File: src/rtl/mem_responder.sv
// Memory-side responder: one req/ack (4-phase) transaction at a time, fixed wait states, then array access.
// Optional MEM_RESP_ERR_EN adds out-of-range detection and the err output.
module mem_responder #(
    parameter int DATA_W      = 8,
    parameter int ADDR_W      = 4,
    parameter int DEPTH       = 16,
    parameter int WAIT_STATES = 1
) (
    input  logic              clk,
    input  logic              rst_n,
    input  logic              req,
    input  logic              we,
    input  logic [ADDR_W-1:0] addr,
    input  logic [DATA_W-1:0] wdata,
    output logic [DATA_W-1:0] rdata,
    output logic              ack,
    output logic              busy
`ifdef MEM_RESP_ERR_EN
    ,
    output logic              err
`endif
);

    // state    | meaning
    // ST_IDLE  | waiting for req; latches we/addr/wdata and loads the wait counter
    // ST_WAIT  | counting down wait states
    // ST_ACCESS| single-cycle array write or read
    // ST_ACK   | transaction done; held until req falls
    typedef enum logic [1:0] {
        ST_IDLE   = 2'd0,
        ST_WAIT   = 2'd1,
        ST_ACCESS = 2'd2,
        ST_ACK    = 2'd3
    } state_t;

    localparam int         IDX_W   = (DEPTH > 1) ? $clog2(DEPTH) : 1;
    localparam logic [3:0] WAIT_LD = 4'(WAIT_STATES);

    state_t              state_q, state_d;
    logic                we_q, we_d;
    logic [ADDR_W-1:0]   addr_q, addr_d;
    logic [DATA_W-1:0]   wdata_q, wdata_d;
    logic [3:0]          cnt_q, cnt_d;
    logic [DATA_W-1:0]   rdata_q, rdata_d;
    logic                ack_q, ack_d;
    logic                busy_q, busy_d;
    logic                err_q, err_d;

    logic [DATA_W-1:0]   mem_q [DEPTH];
    logic [IDX_W-1:0]    mem_idx;
    logic [DATA_W-1:0]   mem_rd;
    logic                in_range;
    logic                mem_we;

    // Without error checking the address wraps modulo DEPTH.
    generate
        if (DEPTH == (1 << ADDR_W)) begin : g_idx_full
            assign mem_idx = IDX_W'(addr_q);
        end else begin : g_idx_mod
            assign mem_idx = IDX_W'(addr_q % ADDR_W'(DEPTH));
        end
    endgenerate

`ifdef MEM_RESP_ERR_EN
    assign in_range = (32'(addr_q) < DEPTH);
    assign err      = err_q;
`else
    assign in_range = 1'b1;
`endif

    assign mem_rd = mem_q[mem_idx];
    assign mem_we = (state_q == ST_ACCESS) && we_q && in_range;

    always_comb begin
        state_d = state_q;
        we_d    = we_q;
        addr_d  = addr_q;
        wdata_d = wdata_q;
        cnt_d   = cnt_q;
        rdata_d = rdata_q;
        // Outputs are registered from the current state, so they trail it by one cycle.
        ack_d   = (state_q == ST_ACK);
        busy_d  = (state_q == ST_WAIT) || (state_q == ST_ACCESS);
        err_d   = (state_q == ST_ACK) && !in_range;

        case (state_q)
            ST_IDLE: begin
                if (req) begin
                    we_d    = we;
                    addr_d  = addr;
                    wdata_d = wdata;
                    cnt_d   = WAIT_LD;
                    state_d = (WAIT_STATES > 0) ? ST_WAIT : ST_ACCESS;
                end
            end
            ST_WAIT: begin
                cnt_d = cnt_q - 4'd1;
                if (cnt_q == 4'd1) begin
                    state_d = ST_ACCESS;
                end
            end
            ST_ACCESS: begin
                if (!we_q) begin
                    rdata_d = in_range ? mem_rd : '0;
                end
                state_d = ST_ACK;
            end
            ST_ACK: begin
                if (!req) begin
                    state_d = ST_IDLE;
                end
            end
            default: state_d = ST_IDLE;
        endcase
    end

    always_ff @(posedge clk or negedge rst_n) begin
        if (!rst_n) begin
            state_q <= ST_IDLE;
            we_q    <= 1'b0;
            addr_q  <= '0;
            wdata_q <= '0;
            cnt_q   <= '0;
            rdata_q <= '0;
            ack_q   <= 1'b0;
            busy_q  <= 1'b0;
            err_q   <= 1'b0;
        end else begin
            state_q <= state_d;
            we_q    <= we_d;
            addr_q  <= addr_d;
            wdata_q <= wdata_d;
            cnt_q   <= cnt_d;
            rdata_q <= rdata_d;
            ack_q   <= ack_d;
            busy_q  <= busy_d;
            err_q   <= err_d;
        end
    end

    // Storage is deliberately not reset.
    always_ff @(posedge clk) begin
        if (mem_we) begin
            mem_q[mem_idx] <= wdata_q;
        end
    end

    assign rdata = rdata_q;
    assign ack   = ack_q;
    assign busy  = busy_q;

endmodule

File: config.mk
export PLATFORM = ihp-sg13g2
export DESIGN_NAME = mem_responder
export DESIGN_NICKNAME = d
export VERILOG_FILES = /design/src/rtl/mem_responder.sv
export SDC_FILE = /design/constraint.sdc
export NUM_CORES = 1
export LEC_CHECK = 0
export BUFFER_PORTS_ARGS = -buffer_cell sg13g2_buf_1
export CAP_MARGIN = 15
export CORE_MARGIN = 24
export CORE_UTILIZATION = 40
export CTS_CLUSTER_DIAMETER = 200
export DETAILED_ROUTE_END_ITERATION = 8
export PLACE_DENSITY = 0.58
export REMOVE_ABC_BUFFERS = 1
export SLEW_MARGIN = 25
export SYNTH_ARGS = -nofsm -noshare
export SYNTH_HDL_FRONTEND = slang
export SYNTH_SLANG_ARGS = --single-unit
export TNS_END_PERCENT = 50
File: constraint.sdc
create_clock -name clk -period 2.2 [get_ports clk]
set_input_delay 0.22 -clock clk [delete_from_list [all_inputs] [get_ports clk]]
set_output_delay 0.22 -clock clk [all_outputs]
set_load 0.03 [all_outputs]
==> flow_summary.yaml, run 1 <==
run_status:
  status: "complete, but fails checks"
  violations: "fanout limit"
floorplan:
  die_y_um: 230
  coreArea_sq_um: 32200
  dieArea_sq_um: 52700
  tap_cells: 0
  die_w_um: 230
  row_count: 47
  io_pins: 26
  initial_core_util_pct: 40.9
grt:
  grt_pass1_wl_mm: 34.8
  globalRoute.totalOverflow: 0
  grt.total_usage_pct: 5.96
  grt_max_degree: 17
  grt_antenna_before_repair: 0
  grt_pass1_vias: 4817
layout:
  fillers: 1772
  diodes: 0
  syn_to_final_growth_pct: 17.8
  drive_above_1_share_pct: 9.01
  final_common_cell: "dfrbpq_1"
  fin_area_sq_um: 15500
  fin_nets: 725
  mostFrequentLayoutCells: "dfrbpq_1, mux2_1, tiehi"
  utilization_pct: 48.2
  layout.cells.non_filler: 710
drt:
  vias: 4290
  wl_mm: 22.6
  first_pass_iters: 4
  post_drt_via_cell_ratio: 6.04
  wl_per_cell_um: 31.8
  drtIter0Drc: 182
  drc_errors: 0
  detail-route-antenna-nets: 0
setup_path:
  critical_path.endpoint: "rdata[2]$_DFFE_PN0P_"
  rr_startpoint: "addr_q[1]$_DFFE_PN0P_"
  path_cells: "buf_1 > buf_1 > buf_1 > mux2_1 > a21o_1 > a221oi_1 > a22oi_1"
  path_common_cell: "buf_1"
  start_kind: "flop"
  crit_path_end_kind: "flop"
  worstSetupStartpoint: "addr_q[1]$_DFFE_PN0P_"
  critPathArrivalTime_ns: 1.81
  cp_num_buf_inv: 3
  cp.required_ns: 2.43
  crit_cells: 7
  reg2reg_to: "rdata[2]$_DFFE_PN0P_"
  critPathTopFamily: "buffers and inverters"
  critPathMaxFanout: 8
  rr_worst_depth: 7
  path_class: "reg2reg"
  cp_slowest_cell: "buf_1"
  slowest_delay_ns: 0.25
  reg2reg_slack_ns: 0.63
clocking:
  h-tree-depth: 5
  postCtsSetupBuffers: 0
  cts_tree: "built"
  cts_resized: 0
  cts_made_buffers: 49
  clk_pin_slew_ns: 0.02
  hold_buffers: 0
  cts.sinks: 157
  clk_latency_ns: 0.37
  cts_max_path_buffers: 3
  cts_root_buf: "buf_8"
synth:
  synth_top_area_cell: "dfrbpq_1"
  synth.distinct_cells: 32
  avgSynthCellArea_sq_um: 26.2
  synth_comb_area_leader: "multiplexers"
  synth-seq-cells: 157
  synth_top_area_share_pct: 58.3
  synth_compound_area_share_pct: 3.80
  synth_cells: 503
  synth_xor_area_share_pct: 0.110
  netlist_area_sq_um: 13200
  synth_area_leaders: "dfrbpq_1, mux2_1, mux4_1"
  ys_seq_area_share_pct: 58.3
  yosysWarningCount: 1
  synth_simple_gate_area_share_pct: 3.66
  synthMuxAreaShare_pct: 28.5
sta:
  worst_slack_ns: 0.625
  fin_setup_tns_ns: 0
  period_share_pct: 71.6
  finalHoldViolations: 0
  max_slew_margin_pct: 82.3
  finalSetupViolations: 0
  fmax_mhz: 635
  maxSlewViolCount: 0
  min_period_ns: 1.57
  drv_fanout: 1
  worstMarginPinSlew_ns: 0.445
  rsz0062_at_grt: "false"
  fin_skew_ns: 0.00694
  whs_ns: 0.0427
worst_hold_path:
  hold_class: "in2reg"
  worstHoldStart: "wdata[2]"
placed_design:
  pre_cts_slack_ns: 0.656
  place.gp.congestion: 0.511
  port_buffers: 25
  placed_area_sq_um: 14000
  dpl.cell_count: 658
  dp_hpwl_mm: 16.5
power:
  ir_worst_vdd_mv: 11.8
  p_leak_nw: 1140
  power_density_nw_per_um2: 658
  power.total_mw: 10.2
job:
  maxCapViolCount: 0
==> cells in the mapped netlist <==
cell      instances
nor3_1            5
buf_1            19
nand2_2           3
o21ai_1           8
nor2_1           16
a22oi_1          20
dfrbpq_1        157
and4_1            1
a21o_1            8
buf_16            1
nand4_1           1
nor2b_1           7
nand3b_1          1
mux4_1           23
or2_1             1
mux2_2            8
buf_2             8
a221oi_1          7
buf_4            11
nand2b_1          2
tiehi             1
nand3_1           1
a21oi_1           1
mux2_1          150
nor2_2            3
nor3_2            1
nor4_1            2
buf_8            10
and2_1            4
nand2_1           6
inv_1            16
xor2_1            1
==> sequential cells by signal, summed over array words and instances, names as in the netlist <==
| name | flops |
|---|---|
| busy | 1 |
| state_q | 2 |
| wdata_q | 8 |
| we_q | 1 |
| cnt_q | 4 |
| rdata | 8 |
| mem_q | 128 |
| ack | 1 |
| addr_q | 4 |
==> cell families after synthesis <==
kind of cell / count (synthesis)
multiplexers: 181
buffers and inverters: 65
XOR/XNOR: 1
other: 1
flip-flops: 157
AO/OA/AOI/OAI: 44
AND/OR/NAND/NOR: 54
==> cell type report <==
class / count / area, sq um / share of cell area, %
tie: 128 / 929 / 5.98
sequential: 157 / 7690 / 49.5
clock buffer: 49 / 1500 / 9.68
multi-input combinational: 280 / 4760 / 30.6
timing repair buffer: 77 / 559 / 3.60
inverter: 16 / 87.1 / 0.560
clock inverter: 3 / 16.3 / 0.105
==> worst reg2reg max path, stage by stage (launching register included) <==
cell and delay, ns:
dfrbpq_1 0.24, buf_1 0.21, buf_1 0.22, buf_1 0.25, mux2_1 0.21, a21o_1 0.12
a221oi_1 0.10, a22oi_1 0.09
==> metal layers <==
layer	GRT usage (%)	vias up	wire, um
Metal1	-	2256	-
Metal2	13.8	1996	11100
Metal3	10.4	38	11100
Metal4	0	0	383
Metal5	0	-	0
==> how the worst min path moves through the flow <==
stage,end,slack [ns],cells after the start
2_1_floorplan,mem_q[9][4]$_DFFE_PP_,0.30,1
3_5_place_dp,rdata[5]$_DFFE_PN0P_,0.29,2
3_3_place_gp,rdata[1]$_DFFE_PN0P_,0.30,2
5_1_grt,wdata_q[0]$_DFFE_PN0P_,0.01,2
4_1_cts,wdata_q[3]$_DFFE_PN0P_,0.02,2
6_report,wdata_q[2]$_DFFE_PN0P_,0.04,2
==> where the power goes <==
| part | internal [mW] | total (mW) | switching, mW |
|---|---|---|---|
| sequential | 4.80 | 5.10 | 0.298 |
| combinational | 1.07 | 2.02 | 0.955 |
| clock | 2.16 | 3.12 | 0.958 |
| total | 8.02 | 10.2 | 2.21 |
Note: power is estimated with default switching activity, not from simulation.
==> run 2, diff against run 1 <==
ABC_AREA = 1   (was default)
clock period = 1.5 ns   (was 2.2 ns; I/O delays follow)
==> run 2 against run 1 <==
Net effect:
- the run still ends with fanout limit unresolved
- critical path depth rose by 4
- utilization rose by 1.6 points
- combinational power rose by 29%
- power rose by 40%
- global-route usage rose by 0.66 points
- sequential cell count did not move
- critical path type unchanged
- largest cell class unchanged
- highest routed layer unchanged
==> flow_summary.yaml, run 2 <==
grt:
  grt_pass1_vias: 6161
  globalRoute.totalOverflow: 0
  grt_antenna_before_repair: 0
  grt_pass1_wl_mm: 41.2
  grt.total_usage_pct: 6.61
  grt_max_degree: 17
setup_path:
  cp_num_buf_inv: 3
  critPathArrivalTime_ns: 1.62
  critPathTopFamily: "buffers and inverters"
  path_cells: "buf_1 > buf_2 > buf_1 > nand3_1 > nand2_1 > nor2_1 > nor2_1 > nor2_1 > nand2_1 > nand2_1 > nand2_1"
  cp_slowest_cell: "dfrbpq_1"
  path_common_cell: "nand2_1"
  crit_path_end_kind: "flop"
  path_class: "reg2reg"
  cp.required_ns: 1.75
  critPathMaxFanout: 8
  slowest_delay_ns: 0.26
  start_kind: "flop"
synth:
  synth_comb_area_leader: "simple AND/OR/NAND/NOR gates"
  synth.most_common_cell: "nand2_1"
  synth_compound_area_share_pct: 9.99
  synth_top_area_share_pct: 56.4
  synth_top_area_cell: "dfrbpq_1"
  synth_simple_gate_area_share_pct: 27.9
  avgSynthCellArea_sq_um: 15.7
  netlist_area_sq_um: 13600
  synth_xor_area_share_pct: 0
  yosysWarningCount: 1
  synth-seq-cells: 157
  synthMuxAreaShare_pct: 0.133
  synth_cells: 867
  ys_seq_area_share_pct: 56.4
  synth_area_leaders: "dfrbpq_1, nand2_1, o21ai_1"
  synth.distinct_cells: 28
  synthTopCellsByCount: "nand2_1, dfrbpq_1, o21ai_1"
  ys.flop_type: "dfrbpq_1"
sta:
  whs_ns: 0.111
  rsz0062_at_grt: "false"
  drv_fanout: 1
  period_share_pct: 91.0
  fin_setup_tns_ns: 0
  maxSlewViolCount: 0
  max_slew_margin_pct: 88.4
  min_period_ns: 1.36
  finalSetupViolations: 0
  fmax_mhz: 733
  finalHoldViolations: 0
  fin_skew_ns: 0.00643
  worstMarginPinSlew_ns: 0.292
floorplan:
  coreArea_sq_um: 33400
  dieArea_sq_um: 54100
  row_count: 48
  io_pins: 26
  tap_cells: 0
  die_y_um: 233
  initial_core_util_pct: 40.7
  die_w_um: 233
placed_design:
  dpl.cell_count: 1067
  place.gp.congestion: 0.477
  dp_hpwl_mm: 20.1
  port_buffers: 25
clocking:
  h-tree-depth: 5
  clk_pin_slew_ns: 0.03
  cts_max_path_buffers: 3
  postCtsSetupBuffers: 0
  clk_latency_ns: 0.37
  cts.sinks: 157
  cts_made_buffers: 49
  cts_tree: "built"
  cts_root_buf: "buf_8"
drt:
  metal4_length_um: 422
  first_pass_iters: 5
  post_drt_via_cell_ratio: 5.34
  detail-route-antenna-nets: 0
  wl_metal2_mm: 14.0
  vias: 6055
  drtIter0Drc: 233
  drc_errors: 0
  wl_metal3_mm: 12.0
  wl_mm: 26.4
  wl_per_cell_um: 23.3
  topRoutingLayerUsed: "Metal4"
run_status:
  status: "complete, but fails checks"
  violations: "fanout limit"
job:
  maxCapViolCount: 0
power:
  ir_worst_vdd_mv: 36.2
  power_density_nw_per_um2: 860
  p_leak_nw: 1120
layout:
  drive_above_1_share_pct: 9.00
  regMostFlops: "mem_q"
  fin_nets: 1148
  mostFrequentLayoutCells: "nand2_1, dfrbpq_1, o21ai_1"
  layout.cells.non_filler: 1133
  final_common_cell: "nand2_1"
  largest_reg_flops: 128
  syn_to_final_growth_pct: 22.4
  fillers: 1992
  diodes: 0
worst_hold_path:
  hold_class: "in2async"
[run 2: cell count changes in the layout (fill, tap and decap cells not counted), moves of 8 or more]
| cell | before | now |
|---|---|---|
| nand2_2 | 3 | 21 |
| nor2_1 | 16 | 76 |
| a22oi_1 | 20 | 1 |
| nand3_1 | 1 | 67 |
| mux2_1 | 150 | 1 |
| buf_1 | 77 | 104 |
| mux2_2 | 8 | 0 |
| mux4_1 | 23 | 0 |
| o21ai_1 | 8 | 143 |
| dlygate4sd3_1 | 0 | 14 |
| nand2_1 | 6 | 297 |
| buf_2 | 0 | 11 |
[run 2: path summary, 6_finish.rpt]
path / end / startpoint / depth (start not counted) / slack, ns
max in group asynchronous: we_q$_DFFE_PN0P_ / rst_n / 2 / 1.03
setup / recovery: rdata[2]$_DFFE_PN0P_ / addr_q[1]$_DFFE_PN0P_ / 11 / 0.14
min in group clk: mem_q[9][3]$_DFFE_PP_ / mem_q[9][3]$_DFFE_PP_ / 2 / 0.29
hold / removal: cnt_q[2]$_DFFE_PN0P_ / rst_n / 1 / 0.11
setup reg to reg: rdata[2]$_DFFE_PN0P_ / addr_q[1]$_DFFE_PN0P_ / 11 / 0.14
hold reg to reg: mem_q[9][3]$_DFFE_PP_ / mem_q[9][3]$_DFFE_PP_ / 2 / 0.29
[run 2: cells by family (layout without fill, tap and decap cells)]
| logic type | Yosys count | count (layout) |
|---|---|---|
| AND/OR/NAND/NOR | 485 | 485 |
| flip-flops | 157 | 157 |
| AO/OA/AOI/OAI | 149 | 149 |
| buffers and inverters | 74 | 213 |
| other | 1 | 128 |
| multiplexers | 1 | 1 |
[run 2: what timing repair did]
action | 4_1_cts | 5_1_grt
hold buffers | 14 | 0
endpoints found under the hold margin | 15 | 0
gates resized for setup | 0 | 1
setup endpoints to repair | 0 | 5
[run 2: layout make-up]
type / count / area [sq um] / share of cell area [%]
clock buffer: 49 / 1500 / 9.02
inverter: 25 / 160 / 0.958
clock inverter: 3 / 16.3 / 0.0979
multi-input combinational: 635 / 5180 / 31.1
tie: 128 / 929 / 5.57
timing repair buffer: 136 / 1190 / 7.16
sequential: 157 / 7690 / 46.1
[run 2: through the flow]
stage               instance area, sq um  util [%]  worst slack, ns  power, mW
finish                             16700      49.9            0.136       14.3
global route                       16700      49.9           0.0119       15.0
CTS                                16700      49.9           0.0973       14.5
detailed placement                 14900      44.6           0.0966       9.84
global placement                   14900      44.6            0.138       9.81
floorplan                          14000         -           -0.300       8.58
[run 2: power by group]
part           switching [mW]  internal [mW]
logic                    1.80          0.812
registers               0.315           6.85
clock network            1.40           3.16
total                    3.51           10.8
[run 2: worst reg2reg max path, stage by stage, from the launching register on]
cell and delay [ns]:
dfrbpq_1 0.26, buf_1 0.20, buf_2 0.17, buf_1 0.17, nand3_1 0.11, nand2_1 0.07
nor2_1 0.04, nor2_1 0.05, nor2_1 0.06, nand2_1 0.04, nand2_1 0.05, nand2_1 0.03
[run 2: metal layers]
layer / vias up / track usage [%]
Metal1: 3340 / -
Metal2: 2659 / 15.8
Metal3: 56 / 11.1
Metal4: 0 / 0
Metal5: - / 0
==> run 3, diff against run 2 <==
BUFFER_PORTS_ARGS = default   (was -buffer_cell sg13g2_buf_1)
DONT_BUFFER_PORTS = 1   (was default)
PLACE_DENSITY = 0.57   (was 0.58)
==> run 3 against run 2 <==
Net effect:
- largest cell class unchanged
- combinational power decreased by 4%
- design area decreased by 1.3%
- die area unchanged
- global-route usage increased by 0.13 points
- the run still ends with fanout limit unresolved
- power decreased by 0.16%
- utilization decreased by 0.65 points
- fmax increased by 0.20%
- sequential power increased by 0.8%
==> flow_summary.yaml, run 3 (synthesis results as in run 2) <==
run_status:
  status: "complete, but fails checks"
  violations: "fanout limit"
power:
  p_int_mw: 10.7
  switching_share_pct: 25.0
  power_density_nw_per_um2: 870
  p_leak_nw: 1140
  power.total_mw: 14.3
  ir_worst_vdd_mv: 27.5
  power_frac_clock_pct: 32.0
  p_switching_mw: 3.58
  combPwrFrac_pct: 17.5
  pwr-share-seq_pct: 50.5
worst_hold_path:
  hold_class: "in2reg"
  min_path_cells: 3
sta:
  worstMarginPinSlew_ns: 0.286
  fin_skew_ns: 0.00680
  period_share_pct: 90.8
  max_slew_margin_pct: 88.6
  rsz0062_at_grt: "false"
  fin_setup_tns_ns: 0
  drv_fanout: 1
  maxSlewViolCount: 0
  fmax_mhz: 734
  finalSetupViolations: 0
  min_period_ns: 1.36
  finalHoldViolations: 0
placed_design:
  dp_hpwl_mm: 20.0
  port_buffers: 0
  place.gp.congestion: 0.466
layout:
  utilization_pct: 49.2
  area.sequential_sq_um: 7690
  drive_above_1_share_pct: 8.67
  mostFrequentLayoutCells: "nand2_1, dfrbpq_1, o21ai_1"
  final_common_cell: "nand2_1"
  fillers: 1968
  largest_reg_flops: 128
  syn_to_final_growth_pct: 20.8
  fin_nets: 1122
  regMostFlops: "mem_q"
  multi_input_area_sq_um: 5180
  diodes: 0
drt:
  drtIter0Drc: 269
  wl_per_cell_um: 24.6
  first_pass_iters: 4
  vias: 6098
  drc_errors: 0
  wl_mm: 27.2
  detail-route-antenna-nets: 0
  post_drt_via_cell_ratio: 5.51
grt:
  grt.total_usage_pct: 6.74
  grt_pass1_wl_mm: 41.5
  grt_antenna_before_repair: 0
  globalRoute.totalOverflow: 0
  grt_pass1_vias: 6236
  grt_max_degree: 30
setup_path:
  path_class: "reg2reg"
  rr_worst_depth: 10
  start_kind: "flop"
  critPathArrivalTime_ns: 1.62
  critPathMaxFanout: 8
  crit_path_end_kind: "flop"
  cp.required_ns: 1.75
clocking:
  clk_pin_slew_ns: 0.03
  cts_made_buffers: 49
  cts_max_path_buffers: 3
  cts.sinks: 157
  h-tree-depth: 5
  cts_root_buf: "buf_8"
  cts_tree: "built"
  clk_latency_ns: 0.37
floorplan:
  tap_cells: 0
  die_w_um: 233
  io_pins: 26
  initial_core_util_pct: 40.7
  die_y_um: 233
  dieArea_sq_um: 54100
  row_count: 48
  coreArea_sq_um: 33400
job:
  maxCapViolCount: 0
## run 3: cell count changes in the layout (fill, tap and decap cells not counted), sizes merged
| cell | change |
|---|---|
| dlygate4sd3 | +1 |
| buf | -27 |
## run 3: layout make-up
class,instances,area share (%)
inverter,25,0.970
clock buffer,49,9.14
tie,128,5.64
clock inverter,3,0.0992
multi-input combinational,635,31.5
timing repair buffer,110,5.93
sequential,157,46.7
## run 3: final timing paths
kind / endpoint / slack, ns / startpoint
setup / recovery: rdata[7]$_DFFE_PN0P_ / 0.14 / addr_q[0]$_DFFE_PN0P_
hold / removal: wdata_q[1]$_DFFE_PN0P_ / 0.26 / wdata[1]
setup reg to reg: rdata[7]$_DFFE_PN0P_ / 0.14 / addr_q[0]$_DFFE_PN0P_
hold reg to reg: mem_q[8][0]$_DFFE_PP_ / 0.28 / mem_q[8][0]$_DFFE_PP_
max in group asynchronous: cnt_q[2]$_DFFE_PN0P_ / 0.42 / rst_n
min in group asynchronous: wdata_q[3]$_DFFE_PN0P_ / 0.52 / rst_n
## run 3: through the flow
step           hold slack [ns]  std cells  setup slack, ns  cell area, sq um
6_report                 0.263       1107            0.138             16500
5_1_grt                  0.240       1107         0.000235             16500
4_1_cts                  0.227       1101           0.0670             16400
3_5_place_dp             0.253       1034           0.0797             14600
3_3_place_gp             0.252       1034           0.0562             14600
2_1_floorplan            0.247        945           -0.300             14000
## run 3: routing by layer
metal | vias to the layer above | GRT usage, % | wire length, um
Metal1 | 3289 | - | -
Metal2 | 2732 | 15.7 | 13900
Metal3 | 77 | 11.6 | 12700
Metal4 | 0 | 0 | 569
Metal5 | - | 0 | 0
## run 3: timing repair
action | CTS | global route
endpoints found under the hold margin | 44 | 0
setup buffers | 0 | 1
hold buffers | 15 | 0
gates resized for setup | 0 | 3
endpoints found under the setup margin | 0 | 13
## run 3: worst max-delay path, stage by stage, from the launching register on
cell and delay (ns):
dfrbpq_1 0.26, buf_1 0.23, buf_1 0.23, nand3_1 0.11, nand2_1 0.07, nor2_1 0.05
nor2_1 0.11, nor2_1 0.08, nand2_1 0.04, nand2_1 0.05, nand2_1 0.03
## run 3: power by group through the flow
| stage | registers [mW] | logic, mW | clock network, mW |
|---|---|---|---|
| 2_1_floorplan | 7.30 | 1.28 | 0 |
| 3_3_place_gp | 7.28 | 2.45 | 0 |
| 3_5_place_dp | 7.28 | 2.47 | 0 |
| 4_1_cts | 7.24 | 2.52 | 4.63 |
| 5_1_grt | 7.29 | 2.83 | 4.83 |
| 6_report | 7.23 | 2.51 | 4.58 |
